[config.mk]
export PLATFORM = ihp-sg13g2
export DESIGN_NAME = robo_arena
export DESIGN_NICKNAME = d
export VERILOG_FILES = /design/src/rtl/robo_arena_pkg.sv /design/src/rtl/arena_neighbor.sv /design/src/rtl/robo_arena.sv
export SDC_FILE = /design/constraint.sdc
export NUM_CORES = 1
export LEC_CHECK = 0
export ABC_CLOCK_PERIOD_IN_PS = 1800
export BUFFER_PORTS_ARGS = -buffer_cell sg13g2_buf_4
export CORE_MARGIN = 30
export CORE_UTILIZATION = 60
export DETAILED_ROUTE_END_ITERATION = 12
export PLACE_DENSITY = 0.8
export SYNTH_ARGS = -nofsm -noshare
export SYNTH_HDL_FRONTEND = slang
export SYNTH_SLANG_ARGS = --single-unit
[constraint.sdc]
create_clock -name clock -period 1.8 [get_ports clock]
set_input_delay 0 -clock clock [delete_from_list [all_inputs] [get_ports clock]]
set_output_delay 0 -clock clock [all_outputs]
set_load 0.02 [all_outputs]
[src/rtl/robo_arena_pkg.sv]
// robo_arena_pkg: shared encodings for the robot arena.
// Heading encoding, grid geometry, one-hot command encoding and cell indexing.
package robo_arena_pkg;

  localparam int GRID_SIZE = 8;
  localparam logic [2:0] GRID_MAX = 3'(GRID_SIZE - 1);

  // Headings step clockwise: N(y+1), E(x+1), S(y-1), W(x-1).
  typedef enum logic [1:0] {
    HEAD_N = 2'd0,
    HEAD_E = 2'd1,
    HEAD_S = 2'd2,
    HEAD_W = 2'd3
  } heading_t;

  // Command bits as {remove, turn, forward}; anything else is idle or illegal.
  typedef enum logic [2:0] {
    CMD_NONE    = 3'b000,
    CMD_FORWARD = 3'b001,
    CMD_TURN    = 3'b010,
    CMD_REMOVE  = 3'b100
  } cmd_t;

  // One neighbouring cell: coordinates plus a flag for stepping off the grid.
  typedef struct packed {
    logic       out;
    logic [2:0] x;
    logic [2:0] y;
  } cell_t;

  // Bit position of cell (x,y) in the 64-bit wall and debris maps.
  function automatic logic [5:0] cell_index(input logic [2:0] x, input logic [2:0] y);
    return {y, x};
  endfunction

endpackage

[src/rtl/arena_neighbor.sv]
// arena_neighbor: combinational lookup of the cell ahead of the robot and
// the cell to its left (90 degrees counter-clockwise), with off-grid flags.
module arena_neighbor
  import robo_arena_pkg::*;
(
  input  logic [2:0] pos_x,
  input  logic [2:0] pos_y,
  input  logic [1:0] heading,
  output logic [2:0] ahead_x,
  output logic [2:0] ahead_y,
  output logic       ahead_out,
  output logic [2:0] left_x,
  output logic [2:0] left_y,
  output logic       left_out
);

  cell_t ahead_cell;
  cell_t left_cell;

  // One step from (x,y) along dir; out is set when the step leaves the grid,
  // in which case the wrapped coordinates are meaningless.
  function automatic cell_t step_cell(input logic [2:0] x, input logic [2:0] y,
                                      input logic [1:0] dir);
    cell_t c;
    c.x   = x;
    c.y   = y;
    c.out = 1'b0;
    case (heading_t'(dir))
      HEAD_N: begin c.y = y + 3'd1; c.out = (y == GRID_MAX); end
      HEAD_E: begin c.x = x + 3'd1; c.out = (x == GRID_MAX); end
      HEAD_S: begin c.y = y - 3'd1; c.out = (y == 3'd0);     end
      default: begin c.x = x - 3'd1; c.out = (x == 3'd0);    end
    endcase
    return c;
  endfunction

  // Counter-clockwise neighbour is heading-1 modulo 4.
  assign ahead_cell = step_cell(pos_x, pos_y, heading);
  assign left_cell  = step_cell(pos_x, pos_y, heading - 2'd1);

  assign ahead_x   = ahead_cell.x;
  assign ahead_y   = ahead_cell.y;
  assign ahead_out = ahead_cell.out;
  assign left_x    = left_cell.x;
  assign left_y    = left_cell.y;
  assign left_out  = left_cell.out;

endmodule

[src/rtl/robo_arena.sv]
// robo_arena: 8x8 grid robot with held-command action timer, registered
// sensors and a debris map. Define ROBO_ARENA_COLLISION_CNT_EN to build the
// blocked-move counter; otherwise collisions reads as zero.
module robo_arena
  import robo_arena_pkg::*;
#(
  parameter int          ACT_CYCLES  = 4,
  parameter logic [63:0] WALL_MAP    = 64'h0,
  parameter logic [63:0] DEBRIS_INIT = 64'h0,
  parameter int          START_X     = 0,
  parameter int          START_Y     = 0,
  parameter int          START_DIR   = 0
) (
  input  logic       clock,
  input  logic       reset,
  input  logic       forward,
  input  logic       turn,
  input  logic       remove,
  output logic       head,
  output logic       left,
  output logic       under,
  output logic       barrier,
  output logic [2:0] pos_x,
  output logic [2:0] pos_y,
  output logic [1:0] heading,
  output logic [6:0] debris_left,
  output logic [7:0] collisions,
  output logic       cmd_err,
  output logic       done
);

  localparam logic [3:0] ACT_LAST     = 4'(ACT_CYCLES - 1);
  localparam logic [2:0] HOME_X       = 3'(START_X);
  localparam logic [2:0] HOME_Y       = 3'(START_Y);
  localparam logic [1:0] HOME_DIR     = 2'(START_DIR);
  localparam logic [6:0] DEBRIS_COUNT = 7'($countones(DEBRIS_INIT));

  logic [2:0]  pos_x_reg;
  logic [2:0]  pos_y_reg;
  logic [1:0]  heading_reg;
  logic [63:0] debris_reg;
  logic [6:0]  debris_left_reg;
  logic        cmd_err_reg;
  logic [3:0]  timer_reg;
  logic [2:0]  prev_cmd_reg;
  logic        head_reg;
  logic        left_reg;
  logic        under_reg;
  logic        barrier_reg;

  logic [2:0] ahead_x;
  logic [2:0] ahead_y;
  logic       ahead_out;
  logic [2:0] left_x;
  logic [2:0] left_y;
  logic       left_out;
  logic [5:0] ahead_idx;
  logic [5:0] left_idx;
  logic       ahead_wall;
  logic       ahead_debris;
  logic       left_wall;
  logic       at_home;

  logic [2:0] cmd;
  logic       cmd_valid;
  logic       cmd_multi;
  logic [3:0] timer_eff;
  logic       fire;

  arena_neighbor u_neighbor (
    .pos_x     (pos_x_reg),
    .pos_y     (pos_y_reg),
    .heading   (heading_reg),
    .ahead_x   (ahead_x),
    .ahead_y   (ahead_y),
    .ahead_out (ahead_out),
    .left_x    (left_x),
    .left_y    (left_y),
    .left_out  (left_out)
  );

  // Off-grid cells behave as walls and never hold debris.
  assign ahead_idx    = cell_index(ahead_x, ahead_y);
  assign left_idx     = cell_index(left_x, left_y);
  assign ahead_wall   = ahead_out || WALL_MAP[ahead_idx];
  assign left_wall    = left_out || WALL_MAP[left_idx];
  assign ahead_debris = !ahead_out && debris_reg[ahead_idx];
  assign at_home      = (pos_x_reg == HOME_X) && (pos_y_reg == HOME_Y);

  // A new command restarts the count at zero; the action fires on the cycle
  // the running count reaches ACT_CYCLES-1.
  assign cmd       = {remove, turn, forward};
  assign cmd_valid = (cmd == CMD_FORWARD) || (cmd == CMD_TURN) || (cmd == CMD_REMOVE);
  assign cmd_multi = (cmd != CMD_NONE) && !cmd_valid;
  assign timer_eff = (cmd == prev_cmd_reg) ? timer_reg : 4'd0;
  assign fire      = cmd_valid && (timer_eff == ACT_LAST);

  // Pose, debris map, command timer, error flag and registered sensors.
  always_ff @(posedge clock) begin
    if (reset) begin
      pos_x_reg       <= HOME_X;
      pos_y_reg       <= HOME_Y;
      heading_reg     <= HOME_DIR;
      debris_reg      <= DEBRIS_INIT;
      debris_left_reg <= DEBRIS_COUNT;
      cmd_err_reg     <= 1'b0;
      timer_reg       <= 4'd0;
      prev_cmd_reg    <= CMD_NONE;
      head_reg        <= 1'b0;
      left_reg        <= 1'b0;
      under_reg       <= 1'b0;
      barrier_reg     <= 1'b0;
    end else begin
      head_reg    <= ahead_wall;
      left_reg    <= left_wall;
      under_reg   <= at_home;
      barrier_reg <= ahead_debris;

      if (cmd_multi) begin
        cmd_err_reg <= 1'b1;
      end

      if (cmd_valid) begin
        prev_cmd_reg <= cmd;
        timer_reg    <= fire ? 4'd0 : timer_eff + 4'd1;
      end else begin
        prev_cmd_reg <= CMD_NONE;
        timer_reg    <= 4'd0;
      end

      if (fire) begin
        case (cmd)
          CMD_TURN: heading_reg <= heading_reg + 2'd1;
          CMD_FORWARD: begin
            if (!ahead_wall && !ahead_debris) begin
              pos_x_reg <= ahead_x;
              pos_y_reg <= ahead_y;
            end
          end
          CMD_REMOVE: begin
            if (ahead_debris) begin
              debris_reg[ahead_idx] <= 1'b0;
              debris_left_reg       <= debris_left_reg - 7'd1;
            end
          end
          default: ;
        endcase
      end
    end
  end

`ifdef ROBO_ARENA_COLLISION_CNT_EN
  logic [7:0] collisions_reg;
  logic       blocked_move;

  assign blocked_move = fire && (cmd == CMD_FORWARD) && (ahead_wall || ahead_debris);

  // Saturating count of forward actions that could not move.
  always_ff @(posedge clock) begin
    if (reset) begin
      collisions_reg <= 8'd0;
    end else if (blocked_move && (collisions_reg != 8'hFF)) begin
      collisions_reg <= collisions_reg + 8'd1;
    end
  end

  assign collisions = collisions_reg;
`else
  assign collisions = 8'd0;
`endif

  assign pos_x       = pos_x_reg;
  assign pos_y       = pos_y_reg;
  assign heading     = heading_reg;
  assign debris_left = debris_left_reg;
  assign cmd_err     = cmd_err_reg;
  assign done        = (debris_left_reg == 7'd0);
  assign head        = head_reg;
  assign left        = left_reg;
  assign under       = under_reg;
  assign barrier     = barrier_reg;

endmodule
# Word-level counts from Yosys, hierarchy flattened
# Memory sizes are Yosys's and may differ from the RTL's.
# Index checks and enable logic that the tools add are counted.
[op_classes] multipliers=0 add_sub_neg=8 n_bitwise=3 div_mod_pow=0 muxes=13 order_cmp=3 n_shift=0 n_eq_ne=11 reduce_logical=27
[ops] cell="64-bit AND" n=1
[ops] cell="64-bit NOT" n=1
[ops] cell="3-bit case mux with 2 select lines" n=4
[ops] cell="6-bit by 7-bit less-than comparator with 1-bit output, second input constant" n=2
[ops] cell="3-bit == test, second input constant" n=3
[ops] cell="7-bit logical NOT" n=1
[ops] cell="7-bit by 1-bit subtractor with 7-bit output, second input constant" n=1
[ops] cell="3-bit by 1-bit adder with 3-bit output, second input constant" n=2
[ops] cell="1-bit binary-select mux with 6-bit select" n=1
[ops] cell="1-bit demux with 6-bit select" n=1
[ops] cell="6-bit by 1-bit >= comparator with 1-bit output, second input constant" n=1
[ops] cell="1-bit logical AND" n=6
[ops] cell="3-bit logical NOT" n=2
[ops] cell="1-bit case mux with 3 select lines" n=2
[ops] cell="3-bit AND reduction" n=2
[ops] cell="2-bit OR reduction" n=3
[ops] cell="3-bit by 1-bit subtractor with 3-bit output, second input constant" n=2
[ops] cell="4-bit by 1-bit adder with 4-bit output, second input constant" n=1
[ops] cell="2-bit by 1-bit == test with 1-bit output, second input constant" n=2
[ops] cell="2-bit == test, second input constant" n=2
[ops] cell="4-bit by 2-bit == test with 1-bit output, second input constant" n=1
[ops] cell="1-bit logical NOT" n=4
[ops] cell="2-bit logical NOT" n=2
[ops] cell="1-bit logical OR" n=4
[ops] cell="other kinds (11)" n=14
[totals] out_inout_bits=29 memories=2 rom_bits=128 inputBits=5 ff_bits=91 latchBits=0 mem_bits_rw=0
[memory_table] memory="(no name shown)" depth=64 word_bits=1 read_ports=1 rd_clocked_by_memory_dff=0 write_ports=0 line_no="robo_arena.sv:86" source="assign left_wall = left_out || WALL_MAP[left_idx];"
[memory_table] memory="(no name shown)" depth=64 word_bits=1 read_ports=1 rd_clocked_by_memory_dff=0 write_ports=0 line_no="robo_arena.sv:85" source="assign ahead_wall = ahead_out || WALL_MAP[ahead_idx];"

# Logic depth before layout (Yosys ltp)
# Gate-level depths: netlist of run 1.
[depth] depth_word=9 ltp_mapped=14 depth_no_buf=8

# By module
# Synthesis of run 1 repeated with hierarchy kept, for this count alone.
[hier_totals] hier_cells=584 area_unflattened_um2=9670.3
[modules_own_cells] mod="robo_arena" cells_per_inst=533 instances=1 area_per_inst_um2=9057.3
[modules_own_cells] mod="arena_neighbor" cells_per_inst=51 instances=1 area_per_inst_um2=613.0

# Worst setup path after synthesis of run 1
# No wires, ideal clock.
[synth_path] path_type="register to register" from="register pos_x_reg[2], in the netlist pos_x[2]" to="register debris_reg[22]" stages_incl_launch_ff=13 setup_ns=0.122 arrival_time_ns=1.598 path_slack_ns=0.080 cell_sequence="dfrbpq_1 > buf_4 > buf_2 > buf_2 > mux2_1 > a221oi_1 > a21oi_1 > a22oi_1 > buf_2 > a21oi_2 > buf_8 > buf_16 > a21oi_2"
[synth_between] elab_chain_len=8 word_cells_on_any_way=18 cone_classes="2 x add/sub; 2 x order compare; 1 x eq/ne; 6 x mux; 2 x bitwise; 5 x reduce/logical"
[synth_lines] item="start, declared" line_no="robo_arena.sv:38" source="logic [2:0] pos_x_reg;"
[synth_lines] item="start signal, assigned" line_no="robo_arena.sv:136" source="pos_x_reg <= ahead_x;"
[synth_lines] item="3-bit by 1-bit subtractor with 3-bit output or 3-bit by 1-bit adder with 3-bit output (tied branches)" line_no="arena_neighbor.sv:32, arena_neighbor.sv:30"
[synth_lines] item="3-bit case mux with 2 select lines" line_no="arena_neighbor.sv:28" source="case (heading_t'(dir))"
[synth_lines] item="6-bit by 7-bit less-than comparator with 1-bit output (not written as such) or 6-bit by 1-bit >= comparator with 1-bit output (tied branches)" line_no="robo_arena.sv:142" source="debris_reg[ahead_idx] <= 1'b0;"
[synth_lines] item="1-bit logical AND (not written as such)" line_no="robo_arena.sv:142"
[synth_lines] item="1-bit 2-to-1 mux (not written as such)" line_no="robo_arena.sv:142"
[synth_lines] item="1-bit demux with 6-bit select" line_no="robo_arena.sv:142"
[synth_lines] item="64-bit NOT (no source line)"
[synth_lines] item="64-bit AND (no source line)"
[synth_lines] item="end signal, assigned" line_no="robo_arena.sv:104" source="debris_reg <= DEBRIS_INIT;"
[synth_lines] item="end signal, assigned by index" line_no="robo_arena.sv:142"
[synth_lines] item="end, declared" line_no="robo_arena.sv:41" source="logic [63:0] debris_reg;"
# Parallel ways exist; a longest one is shown, timed or not. The select of a mux whose other input is x is not followed.
# A chain may end at the register's enable or synchronous reset.

# Final worst setup path of run 1
[layout_path] from="register pos_x_reg[1], in the netlist pos_x[1]" to="register pos_x_reg[0], in the netlist pos_x[0]"
[layout_between] elab_chain_len=8 word_cells_on_any_way=17 cone_classes="2 x add/sub; 1 x eq/ne; 5 x mux; 8 x reduce/logical; 1 x memory"
[layout_lines] item="3-bit by 1-bit subtractor with 3-bit output or 3-bit by 1-bit adder with 3-bit output (tied branches)" line_no="arena_neighbor.sv:32, arena_neighbor.sv:30"
[layout_lines] item="3-bit case mux with 2 select lines" line_no="arena_neighbor.sv:28"
[layout_lines] item="memory 64 x 1 bit or 1-bit binary-select mux with 6-bit select (tied branches)"
[layout_lines] item="1-bit 2-to-1 mux (on tied branches)" line_no="robo_arena.sv:85, robo_arena.sv:87"
[layout_lines] item="1-bit logical OR or 1-bit logical AND (tied branches)" line_no="robo_arena.sv:85, robo_arena.sv:87"
[layout_lines] item="1-bit logical NOT" line_no="robo_arena.sv:135" source="if (!ahead_wall && !ahead_debris) begin"
[layout_lines] item="1-bit logical AND *" line_no="robo_arena.sv:135"
[layout_lines] item="3-bit AND reduction (no source line) *"
# Every way passes the cells marked *; elsewhere a longest branch is shown, timed or not. The select of a mux whose other input is x is not followed.

==> out/metrics.yaml, run 1 <==
run_status: "finished with violations"
violations: "max-fanout violations, negative setup slack"
crit_required_ps: 2030
drive_gt1_share_pct: 20.2
ant_nets: 0
dieArea_um2: 37800
core_area_um2: 17700
cp.depth: 14
path_clk_slew_ps: 40
hold_viol_final: 0
slew_headroom_pct: 90.9
crit_path_start: "pos_x[1]"
area.sequential_um2: 4470
rr_startpoint: "pos_x[1]"
start_kind: "flip-flop"
drc: 0
antenna_found_initial: 0
pin_count: 34
fin_nets: 959
setup_viol_count_final: 76
period_share_pct: 106
netlist_top_cells_area: "dfrbpq_1, nor2_1, nand2_1, a21oi_2, mux2_1"
r2r_slack_ps: -110
min_path_type: "flip-flop to flip-flop"
synth-compound-area-share_pct: 16.4
yosys.area.top_type: "dfrbpq_1"
initial_core_util_pct: 61.3
fin_cells: 957
place_congestion: 0.522
yosysWarnings: 1
drv_fanout: 1
largest_reg_flops: 64
final_max_slew_viol_count: 0
wl_mm: 25.5
synth_area_um2: 10900
synth_cell_types: 35
drtIter0Drc: 386
n_antenna_cell: 0
cp.arrival_ps: 2140
filler_cell_count: 695
layout_setup_ws_ps: -109
synth.most_common_cell: "nor2_1"
yosys-mux-area-fraction_pct: 7.22
slowest_delay_ps: 230
numCtsBuffers: 17
overflow: 0
ys.flop_type: "dfrbpq_1"
std_cell_rows: 35
worst_pin_slew_ps: 227
cp_cell_sequence: "buf_8 -> nor2b_2 -> a22oi_1 -> buf_1 -> buf_1 -> nor2_1 -> a22oi_1 -> nand4_1 -> a221oi_1 -> buf_2 -> buf_2 -> buf_8 -> nand3_1 -> mux2_1"
place_hpwl_mm: 18.8
synth_xor_area_share_pct: 1.47
multi_input_area_um2: 5630
root_buffer: "buf_4"
synth_seq_cells: 91
synth_comb_area_leader: "simple AND/OR/NAND/NOR gates"
netlist.area_leader.share_pct: 41.1
syn_inst: 716
metal4_length_mm: 2.08
fmax_ghz: 0.524
vias_per_cell: 6.27
grt_pass1_wl_mm: 38.9
dp_cells: 907
worst-path-buf-inv: 6
cp_top_family: "buffers and inverters"
ys_seq_area_share_pct: 41.1
vias: 6002
synth_area_per_cell_um2: 15.2
rsz0062_at_grt: "true"
pre_cts_slack_ps: -152
drv_cap: 0
synth-simple-area-share_pct: 25.2
critPathCaptureType: "flip-flop"
crit_path_top_delay_cell: "dfrbpq_2"
die_h_um: 194
cts.sinks: 91
grt_pass1_vias: 5731
grt_max_degree: 17
htree_num_levels: 4
highest_layer: "Metal5"
utilization_pct: 77.3
synth_commonest_cells: "nor2_1, nand2_1, dfrbpq_1"
nWellTaps: 0
clk_latency_ps: 340
metal2_length_mm: 13.1
leakagePower_nw: 362
clock_skew_ps: 11.5
grt_usage_pct: 8.67
reg2reg_depth: 14
dieWidth_um: 194
max-clock-path-buffers: 2
metal3WireLength_mm: 10.3
cts_tree: "built"
p_per_area_nw_per_um2: 295
first_pass_iters: 4
critPathMaxFanout: 7
crit_path_end: "pos_x[0]"
syn_to_final_growth_pct: 26.1
min_period_ps: 1910
rr_endpoint: "pos_x[0]"
peakVddDrop_v: 0.00652
critPathKind: "flip-flop to flip-flop"
wl_per_cell_um: 26.7
portBuffers: 25
-- how the worst min path moves through the flow --
stage	depth (start not counted)	to	from	slack [ps]
3_3_place_gp	2	prev_cmd_reg[1]	remove	160
4_1_cts	2	debris_reg[62]	debris_reg[62]	280
3_5_place_dp	2	prev_cmd_reg[1]	remove	180
5_1_grt	4	debris_left[4]	reset	280
2_1_floorplan	0	barrier	barrier	190
6_report	2	debris_reg[14]	debris_reg[14]	280
-- layer usage --
metal | global-route usage (%) | vias to the layer above
Metal1 | - | 2873
Metal2 | 22.9 | 2765
Metal3 | 12.5 | 362
Metal4 | 0.494 | 2
Metal5 | 0 | -
-- timing repair --
item,CTS,global route
pin swaps,14,27
setup buffers,12,9
setup endpoints to repair,78,78
hold buffers,8,0
hold endpoints to repair,11,0
gates resized for setup,54,36
-- placed cells by master (no fill, tap or decap), types with 11 or more instances in the layout --
master,instances
nor2_1,108
buf_1,107
nand2_1,106
tiehi,91
dfrbpq_1,86
a21oi_2,72
buf_8,39
mux2_1,38
buf_4,34
nor2b_1,32
a22oi_1,27
nand3_1,24
a21oi_1,21
buf_2,16
inv_1,14
o21ai_1,13
nand4_1,12
a221oi_1,11
-- worst min-delay path, delay by kind of cell (launching register included) --
| family | cells | cell delay, ps |
|---|---|---|
| and+or+nand+nor | 1 | 40 |
| DFF | 1 | 180 |
| AOI/OAI and AO/OA | 1 | 30 |
-- logic make-up (layout without fill, tap and decap cells) --
logic type / count (synthesis) / count (layout)
xor gates and xnor gates: 11 / 11
AOI/OAI and AO/OA: 151 / 151
other: 2 / 99
and+or+nand+nor: 337 / 337
muxes: 41 / 41
DFF: 91 / 91
buffers and inverters: 83 / 227
-- power by group --
group	switching (mW)	total, mW	internal (mW)
registers	0.00243	2.74	2.74
logic	0.0732	0.101	0.0280
clock network	0.516	1.20	0.679
-- stage by stage --
step                area (um^2)  hold WS (ps)  power (mW)  TNS, ps
floorplan                 11600           192        2.84        0
global placement          12400           164        2.85    -9930
detailed placement        12400           178        2.85    -7760
CTS                       13400           276        4.05    -2100
global route              13700           285        4.13   -15060
finish                    13700           276        4.04    -5740
-- final cells by class --
| class | instances | area share, % |
|---|---|---|
| Timing Repair Buffer | 194 | 17.5 |
| Sequential cell | 91 | 32.6 |
| Multi-Input combinational cell | 540 | 41.1 |
| Tie cell | 99 | 5.25 |
| Clock buffer | 17 | 2.86 |
| Inverter | 11 | 0.464 |
| Clock inverter | 5 | 0.199 |
Power figures use the tool's default switching activity.
==> run 2: changes to the inputs <==
- BUFFER_PORTS_ARGS: -buffer_cell sg13g2_buf_4 -> default
- DONT_BUFFER_PORTS: default -> 1
- PLACE_DENSITY: 0.8 -> 0.78
==> run 2 against run 1 <==
The flow still finishes with violations (max-fanout violations, negative setup slack). Sequential power about the same. Global-route usage grew 0.13 points. Sequential cell count unchanged. Utilization is 1.4 points higher. Sequential share of layout area shrank 0.59 points. Hold slack got worse by 230 ps. Via count up 2.7%. First-iteration DRC count grew 7.5%. Worst setup slack got worse by 77 ps. Combinational power is essentially flat. Critical endpoint unchanged. Register-to-register slack lost 80 ps. Critical path depth decreased by 2.
==> out/metrics.yaml, run 2 (same netlist as run 1, synthesis figures left out) <==
vias_per_cell: 6.36
slew_headroom_pct: 87.5
cp.arrival_ps: 2200
metal2_length_mm: 13.3
filler_cell_count: 694
violations: "max-fanout violations, negative setup slack"
root_buffer: "buf_4"
min_path_type: "input pin to flip-flop"
cp_top_family: "compound AO/OA/AOI/OAI gates"
clk_latency_ps: 340
design_area_um2: 13900
fin_nets: 971
worst_pin_slew_ps: 315
layout_setup_ws_ps: -186
worst-path-buf-inv: 4
final_cell_mix: "buf_1, nor2_1, nand2_1, tiehi, dfrbpq_1"
hold_viol_final: 0
place_hpwl_mm: 18.8
critPathMaxFanout: 8
period_share_pct: 110
grt_usage_pct: 8.80
vias: 6162
dieWidth_um: 194
leakagePower_nw: 352
grt_pass1_wl_mm: 39.7
place_area_um2: 12000
setup_tns_ps: -10660
antenna_found_initial: 0
nWellTaps: 0
cts_tree: "built"
ant_nets: 0
start_kind: "flip-flop"
dieArea_um2: 37800
slowest_delay_ps: 260
fmax_ghz: 0.503
grt_pass1_vias: 5867
crit_path_top_delay_cell: "a221oi_1"
largest_reg_flops: 64
max-clock-path-buffers: 2
cp_cell_sequence: "buf_8 -> buf_1 -> nor2_1 -> a22oi_1 -> o21ai_1 -> nor4_2 -> a21oi_1 -> a221oi_1 -> buf_2 -> buf_8 -> nand3_1 -> mux2_1"
fin_cells: 969
initial_core_util_pct: 61.3
setup_viol_count_final: 77
rsz0062_at_grt: "true"
first_pass_iters: 5
syn_to_final_growth_pct: 28.4
drv_cap: 0
metal3WireLength_mm: 9.92
path_clk_slew_ps: 40
area.sequential_um2: 4470
multi_input_area_um2: 5610
path_common_cell: "buf_8"
drc: 0
crit_required_ps: 2020
dp_cells: 889
n_antenna_cell: 0
htree_num_levels: 4
critPathCaptureType: "flip-flop"
cts.sinks: 91
drive_gt1_share_pct: 17.3
place_congestion: 0.546
numCtsBuffers: 17
pin_count: 34
final_common_cell: "buf_1"
critPathKind: "flip-flop to flip-flop"
core_area_um2: 17700
wl_mm: 26.0
wl_per_cell_um: 26.8
peakVddDrop_v: 0.00435
utilization_pct: 78.7
overflow: 0
std_cell_rows: 35
drtIter0Drc: 415
drv_fanout: 1
metal4_length_mm: 2.66
die_h_um: 194
portBuffers: 0
p_per_area_nw_per_um2: 292
final_max_slew_viol_count: 0
clock_skew_ps: 7.31
run_status: "finished with violations"
min_period_ps: 1990
grt_max_degree: 31
run 2: changes by cell type in the layout (fill, tap and decap cells not counted), moves of 2 or more:
| cell | change |
|---|---|
| nor2_1 | +2 |
| nor3_2 | -2 |
| buf_16 | +5 |
| buf_1 | +4 |
| buf_4 | -27 |
| nor2_2 | -2 |
| buf_2 | +7 |
| buf_8 | -4 |
| dlygate4sd3_1 | +27 |
| nor3_1 | +2 |
run 2: area by class of cell:
type | instances | area share, %
clock inverter | 5 | 0.195
clock buffer | 17 | 2.81
tie | 99 | 5.15
multi-input combinational | 540 | 40.2
sequential | 91 | 32.0
inverter | 11 | 0.443
timing repair buffer | 206 | 19.1
run 2: path summary, 6_finish.rpt:
kind                  from             end  slack, ps  cells past startpoint
max               pos_x[2]        pos_x[0]       -190                     12
min                  reset  debris_reg[60]         40                      4
max reg2reg       pos_x[2]        pos_x[0]       -190                     12
min reg2reg  debris_reg[9]   debris_reg[9]        280                      2
run 2: worst register-to-register path: cells and delay by family, from the launching register on:
family | cells | stage delay (ps)
flip-flops | 1 | 230
AO/OA/AOI/OAI | 4 | 710
multiplexers | 1 | 160
buffers and inverters | 4 | 490
AND/OR/NAND/NOR | 3 | 280
run 2: stage by stage:
step / hold slack (ps) / power, mW / worst slack, ps
3_5_place_dp: 80.1 / 2.84 / -139
3_3_place_gp: 64.2 / 2.83 / -119
6_report: 44.8 / 4.06 / -186
5_1_grt: 55.3 / 4.14 / -290
2_1_floorplan: 192 / 2.84 / 80.1
4_1_cts: 23.4 / 4.05 / -63.8
run 2: repair_timing:
item | in CTS | in global routing
gates resized for setup | 56 | 43
setup buffers | 13 | 10
endpoints found under the hold margin | 29 | 0
hold buffers | 35 | 0
pin swaps | 13 | 14
endpoints found under the setup margin | 77 | 78
run 2: per-layer routing:
metal	global-route usage, %	share of wire [%]	up-vias
Metal5	0	0.50	-
Metal3	12.1	38	433
Metal4	0.885	10	21
Metal2	23.6	51	2812
Metal1	-	-	2896
run 2: where the power goes:
group	total, mW	switching, mW	internal [mW]
clock	1.22	0.538	0.679
combinational	0.103	0.0660	0.0367
sequential	2.74	0.00568	2.74
total	4.06	0.609	3.45
